[src/rtl/sprite_fetch_arbiter.sv]
// Round-robin arbiter sharing one pipelined sprite ROM read port among NREQ
// animation units; returns ROM data tagged with the requester index.
module sprite_fetch_arbiter #(
    parameter int NREQ    = 4,
    parameter int ADDR_W  = 18,
    parameter int DATA_W  = 24,
    parameter int ROM_LAT = 2,
    parameter int IDX_W   = 12,
    localparam int ID_W   = (NREQ > 1) ? $clog2(NREQ) : 1
) (
    input  logic                    clk_i,
    input  logic                    rst_ni,
    input  logic                    frame_start_i,
    input  logic [NREQ-1:0]         req_i,
    input  logic [NREQ*32-1:0]      offset_i,
    input  logic [NREQ*IDX_W-1:0]   pixel_idx_i,
    output logic [NREQ-1:0]         grant_o,
    output logic                    rom_rd_o,
    output logic [ADDR_W-1:0]       rom_addr_o,
    input  logic [DATA_W-1:0]       rom_q_i,
    output logic                    rdata_valid_o,
    output logic [ID_W-1:0]         rdata_id_o,
    output logic [DATA_W-1:0]       rdata_o,
    output logic                    addr_err_o
);

    logic [ID_W-1:0]   ptr_q, ptr_d;
    logic [ID_W-1:0]   start;
    logic [ID_W-1:0]   win;
    logic              found;
    logic              fire;
    logic [31:0]       sel_off;
    logic [IDX_W-1:0]  sel_idx;
    logic [32:0]       sum;
    logic              ovf;

    logic              rom_rd_q;
    logic [ADDR_W-1:0] rom_addr_q;
    logic [ID_W-1:0]   rd_id_q;
    logic              err_q;
    logic              vld_q [ROM_LAT];
    logic [ID_W-1:0]   id_q  [ROM_LAT];

    // frame_start restarts the search at 0 so every frame arbitrates alike
    always_comb begin
        start = frame_start_i ? '0 : ptr_q;
        found = 1'b0;
        win   = '0;
        for (int k = 0; k < NREQ; k++) begin
            int j;
            j = int'(start) + k;
            if (j >= NREQ) j = j - NREQ;
            if (!found && req_i[j]) begin
                found = 1'b1;
                win   = ID_W'(j);
            end
        end
        fire    = found & rst_ni;
        grant_o = '0;
        if (fire) grant_o[win] = 1'b1;
        sel_off = offset_i[32*int'(win) +: 32];
        sel_idx = pixel_idx_i[IDX_W*int'(win) +: IDX_W];
        sum     = {1'b0, sel_off} + {{(33-IDX_W){1'b0}}, sel_idx};
        ovf     = |sum[32:ADDR_W];
        if (fire)               ptr_d = ID_W'((int'(win) + 1) % NREQ);
        else if (frame_start_i) ptr_d = '0;
        else                    ptr_d = ptr_q;
    end

    always_ff @(posedge clk_i) begin
        if (!rst_ni) begin
            ptr_q      <= '0;
            rom_rd_q   <= 1'b0;
            rom_addr_q <= '0;
            rd_id_q    <= '0;
            err_q      <= 1'b0;
            for (int k = 0; k < ROM_LAT; k++) begin
                vld_q[k] <= 1'b0;
                id_q[k]  <= '0;
            end
        end else begin
            ptr_q    <= ptr_d;
            rom_rd_q <= fire;
            if (fire) begin
                rom_addr_q <= ovf ? '0 : sum[ADDR_W-1:0];
                rd_id_q    <= win;
            end
            if (fire && ovf) err_q <= 1'b1;
            // return tracker is loaded in the ROM read cycle itself
            vld_q[0] <= rom_rd_q;
            id_q[0]  <= rd_id_q;
            for (int k = 1; k < ROM_LAT; k++) begin
                vld_q[k] <= vld_q[k-1];
                id_q[k]  <= id_q[k-1];
            end
        end
    end

    assign rom_rd_o      = rom_rd_q;
    assign rom_addr_o    = rom_addr_q;
    assign addr_err_o    = err_q;
    assign rdata_valid_o = vld_q[ROM_LAT-1];
    assign rdata_id_o    = id_q[ROM_LAT-1];
    assign rdata_o       = rom_q_i;

endmodule
[config.mk]
export PLATFORM = asap7
export DESIGN_NAME = sprite_fetch_arbiter
export DESIGN_NICKNAME = d
export VERILOG_FILES = /design/src/rtl/sprite_fetch_arbiter.sv
export SDC_FILE = /design/constraint.sdc
export NUM_CORES = 1
export LEC_CHECK = 0
export BUFFER_PORTS_ARGS = -buffer_cell BUFx2_ASAP7_75t_R
export CAP_MARGIN = 30
export CORE_ASPECT_RATIO = 1.1
export CORE_MARGIN = 1
export CORE_UTILIZATION = 41
export CORNER = WC
export DETAILED_ROUTE_END_ITERATION = 10
export MAX_ROUTING_LAYER = M5
export PLACE_DENSITY = 0.72
export SYNTH_ARGS = -nofsm -noshare
export SYNTH_HDL_FRONTEND = slang
export SYNTH_SLANG_ARGS = --single-unit
[constraint.sdc]
# times in ps, capacitances in fF
create_clock -name clk_i -period 1355 [get_ports clk_i]
set_clock_uncertainty 5 [all_clocks]
set_input_delay 67.75 -clock clk_i [delete_from_list [all_inputs] [get_ports clk_i]]
set_output_delay 67.75 -clock clk_i [all_outputs]
set_load 0.5 [all_outputs]
==> reports/qor.yml, run 1 <==
run_status: "finished clean"
dpl.cell_count: 891
cts_root_buf: "BUFx4_ASAP7_75t_R"
grt_util_m3: 0.170
design.core.area_um2: 180
ys_types: 39
grt_pass1_wl_um: 2940
synth_area_um2: 74.8
setup_viol: 0
drt-initial-drc-count: 121
drv_slew: 0
h-tree-depth: 2
power.switching_fraction: 0.455
synth_async_sr_flop_share: 0
start_kind: "flip-flop"
number_of_global_route_vias_before_repair: 6389
path_clk_slew_ps: 29
fp.dieW_um: 14.9
hold_path.class: "input pin to flip-flop"
ys_seq_elements: 30
rsz0062_at_grt: "no"
most_common_library_cell_in_the_layout_ignoring_fill_and_taps: "BUFx2_ASAP7_75t_R"
cts_resized: 0
grt_util_m2: 0.205
cap_viol_max_count: 0
groute.usage.overall: 0.118
wl_per_cell_um: 2.08
peak_supply_drop_uv: 1090
synth_cells: 643
timing.critical_path.to_type: "flip-flop"
hold_viol_final: 0
crit_chain: "NOR2x1 -> OA211x2 -> OR3x1 -> OR3x1 -> NAND3x2 -> BUFx5 -> AO211x2 -> AND2x2 -> XNOR2x2 -> AND2x2 -> OA211x2 -> AO21x1 -> AO21x1 -> AND4x1 -> OR5x1 -> OR5x1 -> BUFx2 -> OAI22x1"
grt_overflow: 0
cts.path.max_buffers: 2
insertion_delay_ps: 77
synth_seq_area_share: 0.117
synthesis_warnings: 1
nets_finish: 1002
port_buffers: 209
worst_ep_arrival_time_ps: 1347
tritoncts_buffers: 5
multiInputGateArea_um2: 57.7
layout_common_cells: "BUFx2_ASAP7_75t_R, AND4x1_ASAP7_75t_R, AND2x2_ASAP7_75t_R"
io_pins: 258
crit_required_ps: 1401
syn2layout_area_growth_pct: 18.6
power.share.sequential: 0.076
power.share.clock: 0.041
max_freq_mhz: 768
worstSetupStartpoint: "ptr_q[0]"
timing.hold.ws_ps: 24.6
layoutNonFillerInstCount: 898
vias_per_cell: 7.35
die_area_um2: 241
initial_utilization: 0.415
power.density_cell_area_nw_per_um2: 3650
power_switching_mw: 0.147
final.min_clock_period_ps: 1301
grt_start_max_net_pins: 53
numClockSinks: 30
timing.max_slew.rel_slack: 0.340
postCtsHoldBufs: 0
row_count: 52
die_y_um: 16.2
synth_fp_nets: 851
worst_slew_pin_slew_ps: 211
drive_above_1_share: 0.530
drt_first_pass_iters: 4
tritoncts_clock_tree: "done"
critical_path.max_stage_delay_ps: 124
combinational_group_share_of_total_power: 0.884
grt-busiest-layer: "M2"
hpwlAfterDp_um: 1550
mean_instance_size_in_the_synthesized_netlist_um2: 0.116
final-seq-area_um2: 8.75
postSynth.topFlopCell: "DFFHQNx1_ASAP7_75t_R"
worstPathMaxFanout: 31
detail_route.drc_violations: 0
final.setup.tns_ps: 0
post_cts.repair.setup_buffers: 0
m4_usage: 0.0288
via_count: 6600
critical_path.slowest_cell: "DFFHQNx1_ASAP7_75t_R"
crit-reg2reg-launch: "ptr_q[0]"
antenna_cells: 0
cellInternalPower_mw: 0.176
final_gp_congestion: 0.613
critPathKind: "flip-flop to flip-flop"
static-leakage-power_nw: 986
period_share: 0.961
hp-start: "rst_ni"
ant_nets: 0
totalWireLength_um: 1870
fill_cells: 993
==> per-layer routing <==
metal / vias to the layer above / wire length, µm / share of wire
M7: - / 0 / 0
M6: 0 / 0 / 0
M5: 0 / 158 / 0.085
M4: 172 / 167 / 0.089
M3: 438 / 809 / 0.43
M2: 3344 / 733 / 0.39
M1: 2646 / - / -
==> metrics by stage <==
stage	util	power (mW)	cell area [µm²]	worst slack [ps]
after floorplan	-	0.287	74.8	204
after global placement	0.486	0.310	87.8	79.9
after detailed placement	0.488	0.312	88.1	71.4
after CTS	0.492	0.325	88.8	63.9
after global routing	0.492	0.340	88.8	16.9
final	0.492	0.324	88.8	53.5
==> power by group through the flow <==
| stage | Clock (mW) | Sequential (mW) | Combinational (mW) |
|---|---|---|---|
| 2_1_floorplan | 0 | 0.0245 | 0.262 |
| 6_report | 0.0132 | 0.0245 | 0.287 |
| 5_1_grt | 0.0140 | 0.0246 | 0.301 |
| 3_3_place_gp | 0 | 0.0253 | 0.284 |
| 3_5_place_dp | 0 | 0.0253 | 0.287 |
| 4_1_cts | 0.0133 | 0.0245 | 0.287 |
==> final cells by class <==
class	instances	area share
Clock inverter	1	0.000821
Clock buffer	6	0.00706
Multi-Input combinational cell	489	0.650
Timing Repair Buffer	223	0.187
Inverter	45	0.0222
Sequential cell	30	0.0986
Tap cell	104	0.0342
==> final timing paths <==
| check | slack [ps] | endpoint | cells past startpoint |
|---|---|---|---|
| setup / recovery | 54 | rom_addr_o[17] | 18 |
| hold / removal | 25 | vld_q[0][0] | 2 |
| hold reg to reg | 67 | id_q[0][3] | 1 |
| setup reg to reg | 54 | rom_addr_o[17] | 18 |
==> registers in the layout, indices dropped and copies added, names as in the netlist <==
register and cells:
rom_addr_o 18, id_q 4, ptr_q 2, rd_id_q 2, vld_q 2, addr_err_o 1, rom_rd_o 1
==> synthesized netlist by cell type, types with 3 or more instances <==
cell | number | area [µm²]
OR3x1_ASAP7_75t_R | 28 | 2.45
AO21x1_ASAP7_75t_R | 18 | 1.57
OR5x1_ASAP7_75t_R | 5 | 0.583
AO211x2_ASAP7_75t_R | 35 | 8.16
AO221x1_ASAP7_75t_R | 3 | 0.437
INVx1_ASAP7_75t_R | 45 | 1.97
AOI211x1_ASAP7_75t_R | 17 | 2.97
BUFx2_ASAP7_75t_R | 66 | 4.81
AND2x2_ASAP7_75t_R | 71 | 6.21
OAI21x1_ASAP7_75t_R | 6 | 0.700
OR4x1_ASAP7_75t_R | 12 | 1.22
XOR2x2_ASAP7_75t_R | 16 | 2.57
XNOR2x2_ASAP7_75t_R | 21 | 3.37
OR2x2_ASAP7_75t_R | 9 | 0.787
AOI21x1_ASAP7_75t_R | 26 | 3.03
NAND2x1_ASAP7_75t_R | 12 | 1.05
BUFx3_ASAP7_75t_R | 6 | 0.525
OAI22x1_ASAP7_75t_R | 18 | 2.62
NOR2x1_ASAP7_75t_R | 15 | 1.31
OA211x2_ASAP7_75t_R | 13 | 1.52
BUFx6f_ASAP7_75t_R | 4 | 0.583
AND3x1_ASAP7_75t_R | 61 | 5.34
DFFHQNx1_ASAP7_75t_R | 30 | 8.75
AND4x1_ASAP7_75t_R | 72 | 7.35
OA21x2_ASAP7_75t_R | 9 | 0.919
MAJx2_ASAP7_75t_R | 8 | 1.05
==> cells by family after synthesis <==
group           count (synthesis)  share of synthesized area
xor+xnor                       37                     0.0793
fa+ha+maj                       9                     0.0168
buf+inv                       124                      0.112
simple gates                  288                      0.358
flops                          30                      0.117
compound gates                155                      0.317
==> critical path: cells and delay by family (launching register included) <==
kind                      cells  cell delay [ps]
and+or+nand+nor               9              545
DFF                           1              124
buffers and inverters         2              176
xor gates and xnor gates      1               59
AOI/OAI and AO/OA             6              350
Power figures use the tool's default switching activity.
==> run 2: changes to the inputs <==
Clock period 1355 ps to 1450 ps, I/O delays scaled along.
==> run 2 against run 1 <==
Core utilization is 0.20 points lower. Design area is 0.41% lower. Highest routed layer unchanged. Non-clock buffer count is 5 lower. Combinational power is 7.7% lower. Worst setup slack better by 45 ps. Flip-flop and latch count stayed put. First-iteration DRC count is 0.83% lower. Sequential share of layout area hardly changed. Clock power is 13% higher. Worst hold slack better by 4.8 ps.
==> reports/qor.yml, run 2 (synthesized netlist as in run 1, its figures left out) <==
finish.utilization: 0.490
path_clk_slew_ps: 29
worstPathMaxFanout: 30
drt-initial-drc-count: 120
timing.hold.ws_ps: 29.4
cts_root_buf: "BUFx4_ASAP7_75t_R"
via_count: 6539
hpwlAfterDp_um: 1530
design.core.area_um2: 180
syn2layout_area_growth_pct: 18.1
port_buffers: 209
insertion_delay_ps: 76
hold_path.class: "input pin to flip-flop"
rsz0062_at_grt: "no"
static-leakage-power_nw: 979
critPathKind: "flip-flop to flip-flop"
max_reg_flops: 18
dp_worst_setup_slack_ps: 106
drive_above_1_share: 0.528
post-route-worst-setup-slack_ps: 98.4
crit_required_ps: 1492
period_share: 0.932
grt_overflow: 0
ant_nets: 0
final_gp_congestion: 0.612
grt_pass1_wl_um: 2950
start_kind: "flip-flop"
initial_utilization: 0.415
worst-r2r-setup-slack_ps: 98
finalPower_mw: 0.304
max_freq_mhz: 740
layoutNonFillerInstCount: 894
postCtsHoldBufs: 0
wl_per_cell_um: 2.07
numClockSinks: 30
final.min_clock_period_ps: 1352
groute.usage.overall: 0.117
drv_slew: 0
final_area_um2: 88.4
dpl.cell_count: 886
timing.critical_path.to_type: "flip-flop"
worst_slew_pin_slew_ps: 266
most_common_library_cell_in_the_layout_ignoring_fill_and_taps: "BUFx2_ASAP7_75t_R"
die_area_um2: 241
die_y_um: 16.2
h-tree-depth: 2
vias_per_cell: 7.31
post_cts.repair.setup_buffers: 0
layout_common_cells: "BUFx2_ASAP7_75t_R, AND4x1_ASAP7_75t_R, AND2x2_ASAP7_75t_R"
peak_supply_drop_uv: 1010
tritoncts_clock_tree: "done"
timing.max_slew.rel_slack: 0.168
row_count: 52
number_of_global_route_vias_before_repair: 6330
grt_start_max_net_pins: 53
hold_viol_final: 0
worst_ep_arrival_time_ps: 1393
antenna_cells: 0
io_pins: 258
fp.dieW_um: 14.9
cap_viol_max_count: 0
power.density_cell_area_nw_per_um2: 3440
drt_first_pass_iters: 4
final.setup.tns_ps: 0
tritoncts_buffers: 5
placed_cell_area_um2: 87.5
totalWireLength_um: 1850
cts_resized: 0
cts.path.max_buffers: 2
nets_finish: 997
detail_route.drc_violations: 0
setup_viol: 0
run_status: "finished clean"
run 2: cell types whose count changed in the layout (fill, tap and decap cells not counted), sizes merged:
| cell | previous run | this run |
|---|---|---|
| INV | 46 | 45 |
| BUF | 229 | 226 |
run 2: routing by layer:
layer | share of wire | wire (µm) | GRT usage
M2 | 0.40 | 739 | 0.203
M3 | 0.43 | 801 | 0.170
M4 | 0.087 | 162 | 0.0310
M5 | 0.081 | 151 | 0.0381
M6 | 0 | 0 | -
M7 | 0 | 0 | -
run 2: report_power, final:
part	switching, mW	total [mW]	internal (mW)
clock network	0.00626	0.0149	0.00860
logic	0.130	0.265	0.135
registers	0.00166	0.0233	0.0216
total	0.138	0.304	0.165
run 2: final timing paths:
check                  start              to  depth (start not counted)
setup / recovery    ptr_q[1]  rom_addr_o[17]                         17
setup reg to reg    ptr_q[1]  rom_addr_o[17]                         17
hold reg to reg   id_q[0][1]      id_q[0][3]                          1
hold / removal        rst_ni     vld_q[0][0]                          2
run 2: worst max-delay path, stage by stage (launching register included):
cell,delay (ps)
DFFHQNx1_ASAP7_75t_R,137
XNOR2x2_ASAP7_75t_R,79
OA211x2_ASAP7_75t_R,52
OR3x1_ASAP7_75t_R,58
OR3x1_ASAP7_75t_R,68
NAND3x2_ASAP7_75t_R,96
BUFx2_ASAP7_75t_R,127
AOI211x1_ASAP7_75t_R,72
AOI21x1_ASAP7_75t_R,47
AND3x1_ASAP7_75t_R,60
AND2x2_ASAP7_75t_R,46
AND3x1_ASAP7_75t_R,40
OA211x2_ASAP7_75t_R,45
XOR2x2_ASAP7_75t_R,43
AO31x2_ASAP7_75t_R,30
OR5x1_ASAP7_75t_R,73
OR5x1_ASAP7_75t_R,166
OAI22x1_ASAP7_75t_R,48
run 2: final cells by class:
cell class,count,area (µm²)
clock buffer,8,0.904
fill,1045,92.0
inverter,45,1.97
multi-input combinational,489,57.7
sequential,30,8.75
tap,104,3.03
timing repair buffer,218,16.0
==> run 3: changes to the inputs <==
Settings changed: CELL_PAD_IN_SITES_DETAIL_PLACEMENT set to 0, CELL_PAD_IN_SITES_GLOBAL_PLACEMENT set to 1, CORE_UTILIZATION 41 to 37, PLACE_DENSITY 0.72 to 0.85.
==> run 3 against run 2 <==
Largest cell class unchanged. Combinational power is 2% higher. Global-route usage is 0.18 points lower. First-iteration DRC count stayed put.
==> reports/qor.yml, run 3 (synthesized netlist as in run 1, its figures left out) <==
static-leakage-power_nw: 991
run_status: "finished clean"
worstPathMaxFanout: 31
die_area_um2: 263
cts_root_buf: "BUFx4_ASAP7_75t_R"
power.density_cell_area_nw_per_um2: 3510
critPathKind: "flip-flop to flip-flop"
regToRegEndpoint: "rom_addr_o[17]"
timing.hold.ws_ps: 26.2
crit-reg2reg-launch: "ptr_q[0]"
detail_route.drc_violations: 0
timing.max_slew.rel_slack: 0.156
hpwlAfterDp_um: 1630
hold_path.class: "input pin to flip-flop"
dpl.cell_count: 894
h-tree-depth: 2
finalPower_mw: 0.313
max_reg_flops: 18
grt_pass1_wl_um: 3110
worst_slew_pin_slew_ps: 270
drt-initial-drc-count: 120
cts_resized: 0
hp-start: "rst_ni"
start_kind: "flip-flop"
fill_cells: 1096
final_gp_congestion: 0.613
layoutNonFillerInstCount: 902
vias_per_cell: 7.43
dr.max_layer_used: "M5"
drt-m2-wl_um: 780
final_area_um2: 89.1
power.switching_fraction: 0.452
path_clk_slew_ps: 31
period_share: 0.932
final.setup.tns_ps: 0
drive_above_1_share: 0.530
power.share.clock: 0.065
postCtsHoldBufs: 0
antenna_cells: 0
hold-path-cell-count: 2
length_of_routed_m3_wiring_um: 856
wl_per_cell_um: 2.21
peak_supply_drop_uv: 1160
power_switching_mw: 0.142
number_of_global_route_vias_before_repair: 6467
io_pins: 258
port_buffers: 209
grt_overflow: 0
drv_slew: 0
cap_viol_max_count: 0
dp_worst_setup_slack_ps: 102
tritoncts_clock_tree: "done"
rsz0062_at_grt: "no"
worst_ep_arrival_time_ps: 1397
most_common_library_cell_in_the_layout_ignoring_fill_and_taps: "BUFx2_ASAP7_75t_R"
power.share.sequential: 0.072
crit_required_ps: 1495
initial_utilization: 0.380
final.min_clock_period_ps: 1352
ant_nets: 0
m4_length_um: 198
combinational_group_share_of_total_power: 0.863
nets_finish: 1001
tritoncts_buffers: 5
post-route-worst-setup-slack_ps: 98.5
cellInternalPower_mw: 0.171
max_freq_mhz: 740
totalWireLength_um: 1990
design.core.area_um2: 197
via_count: 6702
cts.path.max_buffers: 2
grt_start_max_net_pins: 54
insertion_delay_ps: 78
row_count: 54
timing.reg2reg.worst_path_depth: 17
fp.dieW_um: 15.6
numClockSinks: 30
syn2layout_area_growth_pct: 19.1
timing.critical_path.to_type: "flip-flop"
worst-r2r-setup-slack_ps: 98
drt_first_pass_iters: 3
placed_cell_area_um2: 87.9
die_y_um: 16.9
post_cts.repair.setup_buffers: 0
min_delay_worst_endpoint: "vld_q[0][0]"
finish.utilization: 0.453
setup_viol: 0
groute.usage.overall: 0.116
layout_common_cells: "BUFx2_ASAP7_75t_R, AND4x1_ASAP7_75t_R, AND2x2_ASAP7_75t_R"
hold_viol_final: 0
==> run 3: worst max-delay path: stages, from the launching register on <==
cell                  delay, ps
DFFHQNx1_ASAP7_75t_R        124
NOR2x1_ASAP7_75t_R           65
OA211x2_ASAP7_75t_R          77
OR3x1_ASAP7_75t_R            55
OR3x1_ASAP7_75t_R            68
NAND3x2_ASAP7_75t_R         108
BUFx2_ASAP7_75t_R           116
AO211x2_ASAP7_75t_R          66
AND2x2_ASAP7_75t_R           36
XOR2x2_ASAP7_75t_R           48
AND2x2_ASAP7_75t_R           36
OA211x2_ASAP7_75t_R          59
AO21x1_ASAP7_75t_R           47
AO21x1_ASAP7_75t_R           74
AND4x1_ASAP7_75t_R           40
OR5x1_ASAP7_75t_R            72
OR5x1_ASAP7_75t_R           169
OAI22x1_ASAP7_75t_R          48
==> run 3: worst max-delay path by stage <==
stage | start | cells after the start | to | slack (ps)
detailed placement | ptr_q[0] | 17 | rom_addr_o[17] | 102
global route | ptr_q[0] | 17 | rom_addr_o[17] | 50
floorplan | ptr_q[0] | 23 | rom_addr_o[3] | 299
global placement | ptr_q[0] | 17 | rom_addr_o[17] | 117
finish | ptr_q[0] | 17 | rom_addr_o[17] | 98
CTS | ptr_q[0] | 17 | rom_addr_o[17] | 96
==> run 3: per-layer routing <==
layer | up-vias | global-route usage
M3 | 407 | 0.160
M5 | 0 | 0.0388
M4 | 202 | 0.0323
M1 | 2645 | -
M7 | - | -
M6 | 0 | -
M2 | 3448 | 0.205
==> run 3: cell type report <==
type                            instances  area [µm²]  share of cell area
Clock buffer                            8        1.27              0.0142
Inverter                               45        1.97              0.0221
Multi-Input combinational cell        489        57.7               0.647
Sequential cell                        30        8.75              0.0982
Tap cell                              108        3.15              0.0353
Timing Repair Buffer                  222        16.3               0.183
==> run 3: power by group through the flow <==
stage	Sequential (mW)	Combinational, mW	Clock, mW
5_1_grt	0.0227	0.284	0.0211
6_report	0.0226	0.270	0.0203
3_5_place_dp	0.0234	0.271	0
4_1_cts	0.0226	0.271	0.0206
2_1_floorplan	0.0229	0.245	0
3_3_place_gp	0.0233	0.270	0
